==> config.mk <==
export PLATFORM = asap7
export DESIGN_NAME = sobol_sequencer
export DESIGN_NICKNAME = d
export VERILOG_FILES = /design/src/rtl/fpga_cfg_pkg.sv /design/src/rtl/seq_tag_fifo.sv /design/src/rtl/sobol_sequencer.sv
export SDC_FILE = /design/constraint.sdc
export NUM_CORES = 1
export LEC_CHECK = 0
export ABC_AREA = 1
export BUFFER_PORTS_ARGS = -buffer_cell BUFx4_ASAP7_75t_R
export CAP_MARGIN = 10
export CORE_AREA = 1 1 17.6 21.9
export CORNER = BC
export CTS_CLUSTER_SIZE = 14
export DETAILED_ROUTE_END_ITERATION = 16
export DIE_AREA = 0 0 18.6 22.9
export PLACE_DENSITY = 0.75
export SETUP_SLACK_MARGIN = 40.0
export SYNTH_ARGS = -nofsm -noshare
export SYNTH_HDL_FRONTEND = slang
export SYNTH_HIERARCHICAL = 1
export SYNTH_MINIMUM_KEEP_SIZE = 0
export SYNTH_SLANG_ARGS = --single-unit
==> constraint.sdc <==
# times in ps, capacitances in fF
create_clock -name clk -period 550 [get_ports clk]
set_input_delay 55 -clock clk [delete_from_list [all_inputs] [get_ports clk]]
set_output_delay 55 -clock clk [all_outputs]
set_load 5 [all_outputs]
==> src/rtl/fpga_cfg_pkg.sv <==
// Shared configuration for the QMC path generator: datapath width,
// sequencer FSM states and the in-flight tag carried beside each request.
package fpga_cfg_pkg;

    localparam int FP_WIDTH  = 16;
    // The tag carries dimensions up to 2^TAG_DIM_W-1; M must stay within that.
    localparam int TAG_DIM_W = 8;

    typedef enum logic [1:0] {
        ST_IDLE  = 2'd0,
        ST_RUN   = 2'd1,
        ST_DRAIN = 2'd2
    } seq_state_e;

    // Tag index is FP_WIDTH wide; sequencer WIDTH must not exceed FP_WIDTH.
    typedef struct packed {
        logic [FP_WIDTH-1:0]  idx;
        logic [TAG_DIM_W-1:0] dim;
        logic                 last;
    } seq_tag_t;

endpackage

==> src/rtl/seq_tag_fifo.sv <==
// In-order tag FIFO: synchronous push/pop, show-ahead head, full/empty flags.
// A push while full is accepted only when a pop happens in the same cycle.
module seq_tag_fifo #(
    parameter int DW    = 8,
    parameter int DEPTH = 4,
    localparam int AW   = (DEPTH > 1) ? $clog2(DEPTH) : 1
) (
    input  logic          clk,
    input  logic          rst_n,
    input  logic          push_i,
    input  logic [DW-1:0] data_i,
    input  logic          pop_i,
    output logic [DW-1:0] data_o,
    output logic          full_o,
    output logic          empty_o
);

    logic [DW-1:0] mem_q [DEPTH];
    logic [AW:0]   wr_q, rd_q;
    logic          do_push, do_pop;

    assign empty_o = (wr_q == rd_q);
    assign full_o  = (wr_q[AW] != rd_q[AW]) && (wr_q[AW-1:0] == rd_q[AW-1:0]);
    assign do_pop  = pop_i && !empty_o;
    assign do_push = push_i && (!full_o || do_pop);
    assign data_o  = mem_q[rd_q[AW-1:0]];

    // Storage write; contents need no reset since empty_o guards the head.
    always_ff @(posedge clk) begin
        if (do_push) mem_q[wr_q[AW-1:0]] <= data_i;
    end

    // Read/write pointers with wrap bit for full/empty disambiguation.
    always_ff @(posedge clk or negedge rst_n) begin
        if (!rst_n) begin
            wr_q <= '0;
            rd_q <= '0;
        end else begin
            if (do_push) wr_q <= wr_q + (AW+1)'(1);
            if (do_pop)  rd_q <= rd_q + (AW+1)'(1);
        end
    end

endmodule

==> src/rtl/sobol_sequencer.sv <==
// Request-side driver for one Sobol lane: walks (path, dim) pairs, issues
// one request per pair, and tags each returned coordinate in order.
//
//   state    | meaning
//   ST_IDLE  | waiting for start; start with num_paths=0 just pulses done
//   ST_RUN   | issuing requests, path-major, dim 0..M-1
//   ST_DRAIN | all requests issued, forwarding remaining responses
module sobol_sequencer
    import fpga_cfg_pkg::*;
#(
    parameter int WIDTH      = FP_WIDTH,
    parameter int M          = 50,
    parameter int LANE_ID    = 0,
    parameter int LANE_COUNT = 1,
    parameter int TAG_DEPTH  = 4,
    localparam int DIM_W     = (M > 1) ? $clog2(M) : 1
) (
    input  logic             clk,
    input  logic             rst_n,
    input  logic             start,
    input  logic [WIDTH-1:0] base_idx,
    input  logic [WIDTH-1:0] num_paths,
    output logic             busy,
    output logic             done,
    output logic             err,
    output logic             req_valid,
    input  logic             req_ready,
    output logic [WIDTH-1:0] req_idx,
    output logic [DIM_W-1:0] req_dim,
    input  logic             rsp_valid,
    output logic             rsp_ready,
    input  logic [WIDTH-1:0] rsp_sobol,
    output logic             out_valid,
    input  logic             out_ready,
    output logic [WIDTH-1:0] out_sobol,
    output logic [WIDTH-1:0] out_idx,
    output logic [DIM_W-1:0] out_dim,
    output logic             out_last
);

    seq_state_e       state_q;
    logic [WIDTH-1:0] idx_q, path_q, paths_q;
    logic [DIM_W-1:0] dim_q;
    logic             done_q, err_q;

    logic     fifo_full, fifo_empty, req_fire, pop, last_dim, last_path;
    seq_tag_t push_tag, head_tag;

    assign last_dim  = (dim_q == DIM_W'(M - 1));
    assign last_path = (path_q == paths_q - WIDTH'(1));
    assign req_valid = (state_q == ST_RUN) && !fifo_full;
    assign req_fire  = req_valid && req_ready;
    assign req_idx   = idx_q;
    assign req_dim   = dim_q;

    assign push_tag.idx  = FP_WIDTH'(idx_q);
    assign push_tag.dim  = TAG_DIM_W'(dim_q);
    assign push_tag.last = last_dim && last_path;

    // A response with no pending tag is swallowed so the lane never stalls.
    assign rsp_ready = fifo_empty ? 1'b1 : out_ready;
    assign out_valid = !fifo_empty && rsp_valid;
    assign pop       = out_valid && out_ready;
    assign out_sobol = fifo_empty ? '0 : rsp_sobol;
    assign out_idx   = fifo_empty ? '0 : WIDTH'(head_tag.idx);
    assign out_dim   = fifo_empty ? '0 : DIM_W'(head_tag.dim);
    assign out_last  = !fifo_empty && head_tag.last;

    assign busy = (state_q != ST_IDLE);
    assign done = done_q;
    assign err  = err_q;

    seq_tag_fifo #(
        .DW    ($bits(seq_tag_t)),
        .DEPTH (TAG_DEPTH)
    ) u_tag_fifo (
        .clk     (clk),
        .rst_n   (rst_n),
        .push_i  (req_fire),
        .data_i  (push_tag),
        .pop_i   (pop),
        .data_o  (head_tag),
        .full_o  (fifo_full),
        .empty_o (fifo_empty)
    );

    // Sequencing FSM with index accumulator, done pulse and sticky error.
    always_ff @(posedge clk or negedge rst_n) begin
        if (!rst_n) begin
            state_q <= ST_IDLE;
            idx_q   <= '0;
            path_q  <= '0;
            paths_q <= '0;
            dim_q   <= '0;
            done_q  <= 1'b0;
            err_q   <= 1'b0;
        end else begin
            done_q <= 1'b0;
            if (rsp_valid && fifo_empty) err_q <= 1'b1;
            case (state_q)
                ST_IDLE: begin
                    if (start) begin
                        if (num_paths == '0) begin
                            done_q <= 1'b1;
                        end else begin
                            state_q <= ST_RUN;
                            idx_q   <= base_idx + WIDTH'(LANE_ID);
                            path_q  <= '0;
                            paths_q <= num_paths;
                            dim_q   <= '0;
                        end
                    end
                end
                ST_RUN: begin
                    if (req_fire) begin
                        if (last_dim) begin
                            dim_q  <= '0;
                            path_q <= path_q + WIDTH'(1);
                            idx_q  <= idx_q + WIDTH'(LANE_COUNT);
                            if (last_path) state_q <= ST_DRAIN;
                        end else begin
                            dim_q <= dim_q + DIM_W'(1);
                        end
                    end
                end
                ST_DRAIN: begin
                    if (pop && head_tag.last) begin
                        state_q <= ST_IDLE;
                        done_q  <= 1'b1;
                    end
                end
                default: state_q <= ST_IDLE;
            endcase
        end
    end

endmodule

== Word level (Yosys, flattened, before mapping) ==
Memories as Yosys holds them, arrays and structs flattened.
Index checks and enable logic that the tools add are counted.
Widths: inputs -> output; s select.
Word-level totals
  register bits after elaboration: 64
  bits in writable memories: 92
  bits of input ports: 54
  word-level logic and storage cells: 84
  memories: 1
Memory list
  u_tag_fifo.mem_q: words 4, width 23, read ports 1, clocked after Yosys merged registers in 0, write ports 1, RTL line seq_tag_fifo.sv:18  | logic [DW-1:0] mem_q [DEPTH];
Operators by class
  $add $sub $neg: 6
  equal/unequal tests: 13
  mux-type cells: 32
  bitwise logic cells: 1
  reductions and logical operators: 22
Operator list (count)
  $mux 16: 10
  $pmux 16 s2: 2
  $add 16x1->16 const B: 2
  $mux 6: 5
  $eq 16x16->1: 1
  $logic_not 16->1: 1
  $sub 16x1->16 const B: 1
  $mux 2: 6
  $pmux 6 s2: 1
  $logic_and 1x1->1: 11
  $ne 2x2->1 const B: 5
  $add 3x1->3 const B: 2
  $add 6x1->6 const B: 1
  $eq 6x6->1 const B: 1
  $mux 1: 6
  $pmux 2 s3: 1
  $reduce_and 6->1: 1
  $reduce_and 5->1: 1
  $reduce_and 4->1: 1
  $reduce_bool 2->1: 2
  $eq 3x3->1: 1
  $reduce_and 3->1: 1
  $eq 2x1->1 const B: 1
  $eq 2x2->1: 1
  8 further kinds: 9

== Depth between registers and ports, before layout ==
Gate-level depths: netlist (run 1).
  depth after elaboration: 9
  depth in mapped cells: 14

== Modules after synthesis ==
Netlist (run 1), hierarchy kept.
By module, submodules not included
  seq_tag_fifo: times used 1, cells an instance 727, area each 92.466 µm², seq. area each 31.434 µm²
  sobol_sequencer: times used 1, cells an instance 564, area each 69.007 µm², seq. area each 21.987 µm²

== Worst setup path before layout (run 1) ==
No wires, ideal clock.
  path kind: reg2reg
  start: reg paths_q[0]
  end: mem u_tag_fifo/mem_q[3][0] (netlist bit)
  library setup time: 15.2 ps
  arrival time: 258.1 ps
  data required time: 534.8 ps
  slack: 276.7 ps
  cell stages (with the launch flop): 12
  period minus slack after synthesis: 273.3 ps
  cell sequence: DFFASRHQNx1 NAND2x1 NOR2x2 NAND3x1 NOR3x1 XOR2x2 INVx1 OR4x1 NOR3x1 BUFx2 NAND3x1 NAND2x1
RTL lines
  from (decl): RTL line sobol_sequencer.sv:42  | logic [WIDTH-1:0] idx_q, path_q, paths_q;
  from (signal assigned): RTL line sobol_sequencer.sv:109  | paths_q <= num_paths;
  to (decl): RTL line seq_tag_fifo.sv:18

== Worst setup path in the final report (run 1) ==
  start: reg state_q[1]
  end: reg path_q[4]
Between the ends
  longest elaborated chain between the ends: 5
  elaborated cells between the ends (all ways): 11
  classes of those cells: eq/ne (5); mux (1); reduce/logical (5)
Ends and longest elaborated chain
  from (decl): RTL line sobol_sequencer.sv:41  | seq_state_e state_q;
  from (signal assigned): RTL line sobol_sequencer.sv:90  | state_q <= ST_IDLE;
  from (signal assigned): RTL line sobol_sequencer.sv:106  | state_q <= ST_RUN;
  from (signal assigned): RTL line sobol_sequencer.sv:120  | if (last_path) state_q <= ST_DRAIN;
  $eq 2x1->1: RTL line sobol_sequencer.sv:51, sobol_sequencer.sv:100
  $logic_and 1x1->1: RTL line sobol_sequencer.sv:51  | assign req_valid = (state_q == ST_RUN) && !fifo_full;
  $logic_and 1x1->1: RTL line sobol_sequencer.sv:52  | assign req_fire = req_valid && req_ready;
  $ne 2x1->1 (no source line)
  $reduce_and 5->1 (no source line)
  to (signal assigned): RTL line sobol_sequencer.sv:118  | path_q <= path_q + WIDTH'(1);
  to (decl): RTL line sobol_sequencer.sv:42
Parallel ways exist; a longest one is shown, timed or not.
A chain may end at the register's enable or synchronous reset.

==> results of run 1 <==
placed cells by master, fill, tap and decap left out, drive strengths merged, types with 21 or more instances in the layout:
master,n
AO22,24
AOI21,21
AND3,36
BUF,161
NOR2,99
TIEHI,64
DFFASRHQN,64
OAI21,112
AO21,98
NAND3,102
XOR2,30
DFFHQN,92
INV,181
NAND2,145
AND2,68
sequential cells by signal, indices dropped and copies added (netlist names), 2 cells and up:
| register | flops |
|---|---|
| u_tag_fifo/wr_q | 3 |
| u_tag_fifo/rd_q | 3 |
| paths_q | 16 |
| path_q | 16 |
| req_idx | 16 |
| req_dim | 6 |
| state_q | 2 |
| u_tag_fifo/mem_q | 92 |
critical path, cell delays in order (launching register included):
cell and delay [ps]:
DFFASRHQNx1 60, INVx3 16, NOR2x2 31, INVx1 55, OA22x2 39, NAND2x2 16
NOR2x2 25, NAND2x2 63, INVx4 37, NAND2x1 22, AND3x1 20
per-layer routing:
layer / up-vias / wire length, um / part of all wire [%]
M7: - / 0 / 0
M6: 0 / 0 / 0
M5: 0 / 68 / 2.1
M4: 81 / 253 / 8.0
M3: 482 / 1743 / 55
M2: 5597 / 1099 / 35
M1: 4049 / - / -
layout make-up:
type	instances	area (um^2)
Fill cell	1714	171.9
Multi-Input combinational cell	787	86.31
Sequential cell	156	51.09
Timing Repair Buffer	134	13.82
Inverter	176	7.771
Clock buffer	27	5.030
Tap cell	154	4.491
Tie cell	64	2.799
Clock inverter	5	0.3353
final timing paths:
kind                              start    endpoint  slack [ps]  cells past startpoint
setup / recovery             state_q[1]   path_q[4]         129                     10
setup reg to reg             state_q[1]   path_q[4]         129                     10
hold / removal                    rst_n  paths_q[4]           5                      1
max in group asynchronous         rst_n  req_idx[8]         491                      1
hold reg to reg              req_idx[8]  req_idx[8]          40                      1
min in group clk           num_paths[9]  paths_q[9]          10                      2
report_power, final:
group          switching, mW  total (mW)  internal, mW
Sequential            0.0399       0.536         0.497
Clock                  0.167       0.422         0.255
Combinational          0.755        1.11         0.355
metrics by stage:
step           utilization, %  std cells  hold WS, ps  setup slack, ps
2_1_floorplan               -       1302        38.10            276.8
5_1_grt                 49.97       1503        4.955            120.2
3_3_place_gp            48.33       1470        39.29            147.5
3_5_place_dp            48.40       1471        39.96            137.5
6_report                49.97       1503        5.438            129.4
4_1_cts                 49.97       1503        8.101            138.4
==> flow_summary.toml, run 1 <==
[cells_and_area]
final_layout_size_suffix_gt1_share_pct = 22.46
stdcell_area_um2 = 171.7
nets = 1390
num_antenna_cells = 0
areaGrowthSynthToFinish_pct = 10.78

[route]
drt_iter0_drc = 151
drtPass1Iterations = 4
wl_per_cell_um = 2.105
post_drt_via_cell_ratio = 6.792
ant_nets = 0
drc_errors = 0
vias = 10210
wl_um = 3164

[worst_setup_path]
arrival_ps = 471
critPathKind = "flop to flop"
critPathRequiredTime_ps = 600
endpoint_kind = "flop"
start_kind = "flop"
worstPathMaxFanout = 30

[global_route]
grt_max_degree = 65
grt_use_total_pct = 9.120
grt_util_m4_pct = 2.354
grtUsagem3_pct = 20.83
grt_overflow = 0
grt_pass1_wl_um = 4969
busiest_layer = "M3"
grt_pass1_vias = 9773
grtUsagem2_pct = 18.87

[clock_tree]
hold_buffers = 0
cts-resized-gates = 0
ctsRootBufferMaster = "BUFx4"
clk_pin_slew_ps = 12
insertion_delay_ps = 64
numCtsBuffers = 17
cts_tree = "done"
htree_num_levels = 4
cts.path.max_buffers = 2
postCtsSetupBuffers = 0
cts_sinks = 156

[timing]
setup_tns_ps = 0
slew_viol_final = 0
fmax_ghz = 2.377
final-hold-violation-count = 0
period_needed_ps = 420.6
period_share_pct = 76.48
finalSetupViolations = 0
clock_skew_ps = 4.045
max_slew_margin_pct = 25.61
grt_setup_unrepaired = "false"
tightestPinTransition_ps = 238.1

[flow_run]
maxCapViolations = 0

[placement]
gp_congestion = 0.5552
hpwl_um = 2259
dpl-instance-area_um2 = 166.3
port_buffers = 120

[floorplanning]
floorplan.initialDensity_pct = 45.10
rows = 77
coreArea_um2 = 343.5
ios = 121
die_w_um = 18.60
chipHeight_um = 22.90
die_area_um2 = 425.9

[pwr]
finalPower_mw = 2.068
power.density_nw_per_um2 = 12050
ir_drop_v = 0.007697
leakage_nw = 105.5

[synthesis]
syn-cell-area_um2 = 154.9
syn-instance-count = 1241
avgSynthCellArea_um2 = 0.1249
yosysWarnings = 33

[status]
status = "finished, final reports clean"

[worst_hold_path]
hp-class = "primary input to asynchronous set/reset pin"
Note: power is estimated with default switching activity, not from simulation.
==> run 2: changes to the inputs <==
Settings changed: ABC_AREA 1 to 0, CORE_AREA 1 1 17.6 21.9 to 1 1 16.1 20, DIE_AREA 0 0 18.6 22.9 to 0 0 17.1 21, PLACE_DENSITY 0.75 to 0.78.
Clock period 550 ps to 380 ps, I/O delays scaled along.
==> flow_summary.toml, run 2 <==
[route]
wl_per_cell_um = 2.009
wl_um = 2690
m2_length_um = 950
m4_length_um = 256
drtPass1Iterations = 4
ant_nets = 0
post_drt_via_cell_ratio = 7.008
drt_iter0_drc = 209
drc_errors = 0
m3WireLength_um = 1406
vias = 9384

[global_route]
grt_max_degree = 69
grt_use_total_pct = 9.045
grt_overflow = 0
grt_pass1_wl_um = 4264
grt_pass1_vias = 8628

[synthesis]
syn-instance-count = 1031
avgSynthCellArea_um2 = 0.1247
yosysWarnings = 33
syn-cell-area_um2 = 128.6

[cells_and_area]
nets = 1240
layout_commonest_cell = "INVx1"
layout_common_cells = "INVx1, BUFx4, AND3x1, AO21x1, DFFHQNx1"
areaGrowthSynthToFinish_pct = 15.69
largest_reg_flops = 92
num_antenna_cells = 0
final_cell_count_no_fill = 1339
final_util_pct = 52.25
final_layout_size_suffix_gt1_share_pct = 36.28

[timing]
setup_tns_ps = 0
grt_setup_unrepaired = "true"
clock_skew_ps = 5.171
finalSetupViolations = 0
holdWs_ps = 4.578
fmax_ghz = 2.998
final-hold-violation-count = 0
max_slew_margin_pct = 54.17
tightestPinTransition_ps = 146.7
period_needed_ps = 333.6
slew_viol_final = 0
period_share_pct = 87.78

[pwr]
pwr-share-comb_pct = 56.4
p_sw_mw = 1.659
power.density_nw_per_um2 = 28770
power_frac_seq_pct = 29.0
ir_drop_v = 0.009301
sw_frac_of_total_pct = 38.76
internal_power_mw = 2.621
p_clk_share_pct = 14.6
leakage_nw = 88.83

[clock_tree]
insertion_delay_ps = 64
cts_tree = "done"
clk_pin_slew_ps = 13
ctsRootBufferMaster = "BUFx4"
htree_num_levels = 4
numCtsBuffers = 17
cts_sinks = 156
cts.path.max_buffers = 2

[worst_setup_path]
r2r_end = "u_tag_fifo/wr_q[2]"
arrival_ps = 382
reg2reg_depth = 10
critPathRequiredTime_ps = 429
worstPathMaxFanout = 24
cp_slowest_stage_delay_ps = 51
critPathMostFrequentCell = "INVx1"
critical_path.cell_chain = "BUFx3 -> XOR2x1 -> OR3x1 -> INVx1 -> INVx1 -> AND3x1 -> INVx1 -> AND4x1 -> NOR2x2 -> XNOR2x2"
reg2reg_slack_ps = 46
endpoint_kind = "flop"
critPathKind = "flop to flop"
critical-path-slowest-cell = "AND4x1"
start_kind = "flop"
reg2reg_from = "u_tag_fifo/rd_q[0]"

[floorplanning]
coreArea_um2 = 284.7
die_area_um2 = 359.1
floorplan.initialDensity_pct = 45.17
die_w_um = 17.10
chipHeight_um = 21
rows = 70
ios = 121

[placement]
dp.cells = 1277
gp_congestion = 0.5567
port_buffers = 120
hpwl_um = 1911

[worst_hold_path]
min_to = "paths_q[7]"
hp-class = "primary input to flop"
min_from = "num_paths[7]"
min_path_cells = 3

[flow_run]
maxCapViolations = 0

[status]
status = "finished, final reports clean"
-- run 2: layout make-up --
type                       count  area (um^2)
clock buffer                  26        5.045
sequential                   156        51.09
tap                          140        4.082
fill                        1406        136.0
timing repair buffer         166        15.97
clock inverter                 6       0.5395
inverter                     146        6.386
tie                           64        2.799
multi-input combinational    635        62.88
-- run 2: stage by stage --
| stage | setup WS [ps] | power [mW] | cell area (um^2) |
|---|---|---|---|
| finish | 46.44 | 4.281 | 148.8 |
| global route | 37.93 | 4.412 | 148.8 |
| CTS | 43.22 | 4.273 | 148.5 |
| detailed placement | 41.80 | 3.650 | 140.9 |
| global placement | 44.72 | 3.626 | 140.9 |
| floorplan | 93.64 | 3.307 | 131.3 |
-- run 2: worst max path at each step --
stage                             endpoint  cells after the start  slack, ps                from
global placement    u_tag_fifo/mem_q[0][2]                      7         45  u_tag_fifo/rd_q[0]
detailed placement  u_tag_fifo/mem_q[0][1]                      7         42  u_tag_fifo/rd_q[0]
global route                   out_idx[13]                      8         38  u_tag_fifo/rd_q[0]
CTS                            out_idx[11]                      7         43  u_tag_fifo/wr_q[0]
finish                  u_tag_fifo/wr_q[2]                     10         46  u_tag_fifo/rd_q[0]
floorplan           u_tag_fifo/mem_q[1][0]                     10         94          paths_q[1]
-- run 2: routing by layer --
| layer | track usage [%] | share of wire [%] | up-vias |
|---|---|---|---|
| M1 | - | - | 3650 |
| M2 | 19.52 | 35 | 5035 |
| M3 | 19.68 | 52 | 608 |
| M4 | 2.379 | 9.5 | 91 |
| M5 | 2.217 | 2.8 | 0 |
| M6 | 0 | 0 | 0 |
| M7 | 0 | 0 | - |
-- run 2: what timing repair did --
item                                   in CTS  in global routing
pin swaps                                   0                  3
cloned                                      0                  0
gates resized for setup                     0                  6
hold buffers                               25                  0
setup endpoints to repair                  20                 66
setup buffers                               2                  3
endpoints found under the hold margin      33                  0
-- run 2: critical path: cells and delay by family, from the launching register on --
family	cells	cell delay (ps)
buf+inv	4	54
flops	1	47
simple gates	4	156
xor+xnor	2	51
-- run 2: power by group through the flow --
stage | sequential, mW | clock [mW] | combinational (mW)
6_report | 1.24 | 0.624 | 2.42
5_1_grt | 1.26 | 0.644 | 2.51
4_1_cts | 1.24 | 0.625 | 2.41
3_5_place_dp | 1.27 | 0 | 2.38
3_3_place_gp | 1.26 | 0 | 2.36
2_1_floorplan | 1.22 | 0 | 2.09
